$ cat config.mk
export PLATFORM = asap7
export DESIGN_NAME = serial_subtractor
export DESIGN_NICKNAME = d
export VERILOG_FILES = /design/src/rtl/serial_subtractor.sv
export SDC_FILE = /design/constraint.sdc
export NUM_CORES = 1
export LEC_CHECK = 0
export ABC_AREA = 1
export BUFFER_PORTS_ARGS = -buffer_cell BUFx2_ASAP7_75t_R
export CORE_UTILIZATION = 51
export CORNER = BC
export CTS_BUF_LIST = BUFx16f_ASAP7_75t_R
export CTS_CLUSTER_SIZE = 10
export DETAILED_ROUTE_END_ITERATION = 10
export MAX_ROUTING_LAYER = M5
export PLACE_DENSITY_LB_ADDON = 0.15
export SYNTH_ARGS = -nofsm -noshare
export SYNTH_HDL_FRONTEND = slang
export SYNTH_SLANG_ARGS = --single-unit
$ cat constraint.sdc
# times in ps, capacitances in fF
create_clock -name clk -period 180 [get_ports clk]
set_input_delay 36 -clock clk [delete_from_list [all_inputs] [get_ports clk]]
set_output_delay 36 -clock clk [all_outputs]
set_load 1 [all_outputs]
$ cat src/rtl/serial_subtractor.sv
// rtl/serial_subtractor.sv - 8-bit bit-serial subtractor, LSB first, with borrow/overflow/zero/negative flags
module serial_subtractor (
    input  logic       clk,
    input  logic       reset,
    input  logic       start,
    input  logic [7:0] A,
    input  logic [7:0] B,
    input  logic       BI,
    output logic [7:0] Y,
    output logic       C,
    output logic       V,
    output logic       Z,
    output logic       N,
    output logic       busy,
    output logic       done
);

    typedef enum logic [1:0] {IDLE, RUN, DONE} state_t;

    state_t     state_q, state_d;
    logic [7:0] a_q, a_d;
    logic [7:0] b_q, b_d;
    logic [7:0] res_q, res_d;
    logic       br_q, br_d;
    logic [2:0] cnt_q, cnt_d;
    logic [7:0] y_q, y_d;
    logic       c_q, c_d;
    logic       v_q, v_d;
    logic       z_q, z_d;
    logic       n_q, n_d;
    logic       busy_q, busy_d;
    logic       done_q, done_d;

    logic       diff_bit;
    logic       br_next;
    logic [7:0] res_shift;

    always_comb begin
        diff_bit  = a_q[0] ^ b_q[0] ^ br_q;
        br_next   = (~a_q[0] & b_q[0]) | (~(a_q[0] ^ b_q[0]) & br_q);
        res_shift = {diff_bit, res_q[7:1]};

        state_d = state_q;
        a_d     = a_q;
        b_d     = b_q;
        res_d   = res_q;
        br_d    = br_q;
        cnt_d   = cnt_q;
        y_d     = y_q;
        c_d     = c_q;
        v_d     = v_q;
        z_d     = z_q;
        n_d     = n_q;

        case (state_q)
            IDLE, DONE: begin
                if (start) begin
                    a_d     = A;
                    b_d     = B;
                    br_d    = BI;
                    res_d   = 8'h00;
                    cnt_d   = 3'd0;
                    state_d = RUN;
                end else begin
                    state_d = IDLE;
                end
            end
            RUN: begin
                a_d   = a_q >> 1;
                b_d   = b_q >> 1;
                br_d  = br_next;
                res_d = res_shift;
                cnt_d = cnt_q + 3'd1;
                // Last bit: br_q is the borrow into bit 7, br_next the borrow out of it.
                if (cnt_q == 3'd7) begin
                    state_d = DONE;
                    y_d     = res_shift;
                    c_d     = br_next;
                    v_d     = br_q ^ br_next;
                    z_d     = (res_shift == 8'h00);
                    n_d     = diff_bit;
                end
            end
            default: state_d = IDLE;
        endcase

        busy_d = (state_d == RUN);
        done_d = (state_d == DONE);
    end

    always_ff @(posedge clk) begin
        if (reset) begin
            state_q <= IDLE;
            a_q     <= 8'h00;
            b_q     <= 8'h00;
            res_q   <= 8'h00;
            br_q    <= 1'b0;
            cnt_q   <= 3'd0;
            y_q     <= 8'h00;
            c_q     <= 1'b0;
            v_q     <= 1'b0;
            z_q     <= 1'b0;
            n_q     <= 1'b0;
            busy_q  <= 1'b0;
            done_q  <= 1'b0;
        end else begin
            state_q <= state_d;
            a_q     <= a_d;
            b_q     <= b_d;
            res_q   <= res_d;
            br_q    <= br_d;
            cnt_q   <= cnt_d;
            y_q     <= y_d;
            c_q     <= c_d;
            v_q     <= v_d;
            z_q     <= z_d;
            n_q     <= n_d;
            busy_q  <= busy_d;
            done_q  <= done_d;
        end
    end

    assign Y    = y_q;
    assign C    = c_q;
    assign V    = v_q;
    assign Z    = z_q;
    assign N    = n_q;
    assign busy = busy_q;
    assign done = done_q;

endmodule

==> results by group <==
Outcome
  • Status: complete, no violations

Logic synthesis
  • Flop and latch count out of synthesis: 40
  • Synth Cell Area: 28.7 um^2
  • Yosys warning count: 1
  • Commonest cells post-synth: DFFHQNx1, INVx1, NAND2x1
  • Yosys cell types: 22
  • Top post-synthesis cells by area: DFFHQNx1, AOI22x1, AOI21x1
  • Synth Instances: 222
  • Sequential cell area fraction in the yosys report: 0.406
  • Post-synth top area cell: DFFHQNx1
  • Ys flop type: DFFHQNx1
  • Net Count, Synth: 243
  • Post-synth top area share: 0.406
  • Avg Inst Size Synth: 0.129 um^2
  • Ys async rst share: 0

Pwr
  • Peak VDD IR: 0.00710 V
  • Leak: 0.0213 uW
  • Power Density: 25800 mW/mm^2

Clock network
  • H-tree depth: 2
  • Post-CTS setup buffers: 0
  • TritonCTS clock tree: built
  • Worst-skew pair later-pin latency: 32 ps
  • CTS Root Cell: BUFx16f
  • Post-CTS Hold Buffers: 0
  • PostCTS Resize Cnt: 0
  • Reg clk slew, reported paths: 8 ps
  • Total CTS buffers: 5
  • Deepest clock path buffer count: 2
  • Clock sink count: 40

Route
  • Routed WL: 428 um
  • DR WL M4: 30 um
  • M2 wire length: 183 um
  • Vias/cell: 5.71
  • DRC: 0
  • Drt first pass iters: 3
  • Routed len/inst: 1.37 um
  • Via count: 1788
  • Antenna Nets Post-Route: 0
  • M3 routed WL: 198 um
  • DRT iter0 DRCs: 46

Global route
  • Vias in the first global route: 1796
  • Grt peak-use layer: M2
  • GR Util M2: 0.143
  • Total gr overflow: 0
  • GR Util All Layers: 0.0846
  • M4 Usage GRT: 0.0276
  • Pin count of the biggest net entering global routing: 27
  • First-pass GRT wire length: 755 um
  • GR Util M3: 0.125

STA
  • Final Hold Fails: 0
  • Final setup violation count: 0
  • Least-Margin Pin Slew: 54.6 ps
  • Worst Hold Slack: 18.3 ps
  • Slew HR: 0.829
  • Final Cycle Share: 0.901
  • Clk_skew: 2.35 ps
  • Achievable frequency: 6160 MHz
  • Unrepaired setup endpoints after global routing: false
  • Final Max Slew Viols: 0
  • Post-layout min period: 162 ps
  • Setup TNS: 0 ps

Worst setup path
  • Critical path endpoint category: flop
  • R2R cell count: 7
  • Critical path's top delay family: adder cells
  • Startpoint class of the critical path: flop
  • CP peak stage delay: 47 ps
  • Worst EP required: 199 ps
  • Worst path arrival time: 181 ps
  • Kind of critical path: reg -> reg
  • Cells along the critical path: INVx1, FAx1, NOR2x1, NAND2x1, NOR2x1, NAND2x1, AOI21x1
  • CP max FO: 2
  • Buf/Inv on CP: 1
  • Reg2reg end: Z
  • Worst flop-to-flop path startpoint: br_q
  • Worst R2R Setup Slack: 18 ps
  • CP max stage cell: FAx1

Die
  • IO Pins: 34
  • Die Footprint: 90.4 um^2
  • Core area: 54.3 um^2
  • Starting Density: 0.529
  • Die height: 9.51 um
  • Chip Width: 9.51 um
  • Core Rows: 27

Placement
  • Number of port buffers: 33
  • Placer Congestion: 0.518
  • Area after DPL: 32.5 um^2
  • Dpl cells: 305
  • Post-DP HPWL: 325 um

Layout
  • Non-Filler Instances: 313
  • Syn-to-layout area delta: 19.2%
  • Share of post-route cells with drive strength above 1: 0.263
  • Antenna cells: 0
  • Post-route design area: 34.2 um^2
  • Final nets: 279

Min path
  • WHS Path Cells: 3
  • Hold Crit Endpoint: a_q[3]
  • Worst hold path startpoint: A[3]
  • Worst Hold Class: in -> reg

Job
  • Max_cap viols: 0
-- layout make-up --
cell class	instances	area, um^2
inverters	43	1.97
multi-input cells	126	14.0
flip-flops and latches	40	11.7
clock buffers	5	1.60
fillers	325	20.1
well taps	54	1.57
repair buffers	42	3.31
clock inverters	3	0.146
-- how the worst max path moves through the flow --
stage / depth (start not counted) / slack (ps) / from / end
after CTS: 7 / 18 / br_q / Z
after global routing: 7 / 10 / br_q / Z
after detailed placement: 5 / 17 / state_q[0] / Y[0]
after floorplan: 7 / 1 / br_q / Z
final: 7 / 18 / br_q / Z
after global placement: 7 / 19 / br_q / Z
-- report_power, final --
part	switching [uW]	internal [uW]	total (uW)
sequential	6.14	355	361
clock	136	257	393
combinational	80.6	47.4	128
-- routing by layer --
metal | vias to the layer above | part of all wire
M1 | 773 | -
M4 | 20 | 0.070
M5 | 0 | 0.035
M6 | 0 | 0
M3 | 69 | 0.46
M7 | - | 0
M2 | 926 | 0.43
-- per-stage QoR --
step                setup slack (ps)   util  power [uW]
finish                          17.7  0.630         882
global route                    9.64  0.630         901
CTS                             17.6  0.630         886
detailed placement              16.7  0.598         497
global placement                18.7  0.598         497
floorplan                       1.08      -         474
-- placed cells by master (no fill, tap or decap), types with 7 or more instances in the layout --
cell and instances:
NOR2x1 10, NAND2x1 31, AOI21x1 27, BUFx2 33, AND2x2 7, AOI22x1 22
OAI21x1 11, BUFx3 7, DFFHQNx1 40, INVx1 42
-- worst register-to-register path: cells and delay by family (launching register included) --
family          cells  stage delay (ps)
flops               1               38
compound gates      1               10
buf+inv             1               16
simple gates        4               39
fa+ha+maj           1               47
-- sequential cells by signal (all words and copies together), names as in the netlist --
signal / count
V: 1
a_q: 8
Y: 8
res_q: 7
C: 1
br_q: 1
b_q: 8
state_q: 2
Z: 1
cnt_q: 3
-- kinds of logic after synthesis --
group                      count (synthesis)  share of synthesized area
buffers and inverters                     56                      0.108
adders and majority gates                  1                    0.00710
and+or+nand+nor                           57                      0.184
xor gates and xnor gates                   1                    0.00558
DFF                                       40                      0.406
AOI/OAI and AO/OA                         67                      0.290
Note: power is estimated with default switching activity, not from simulation.
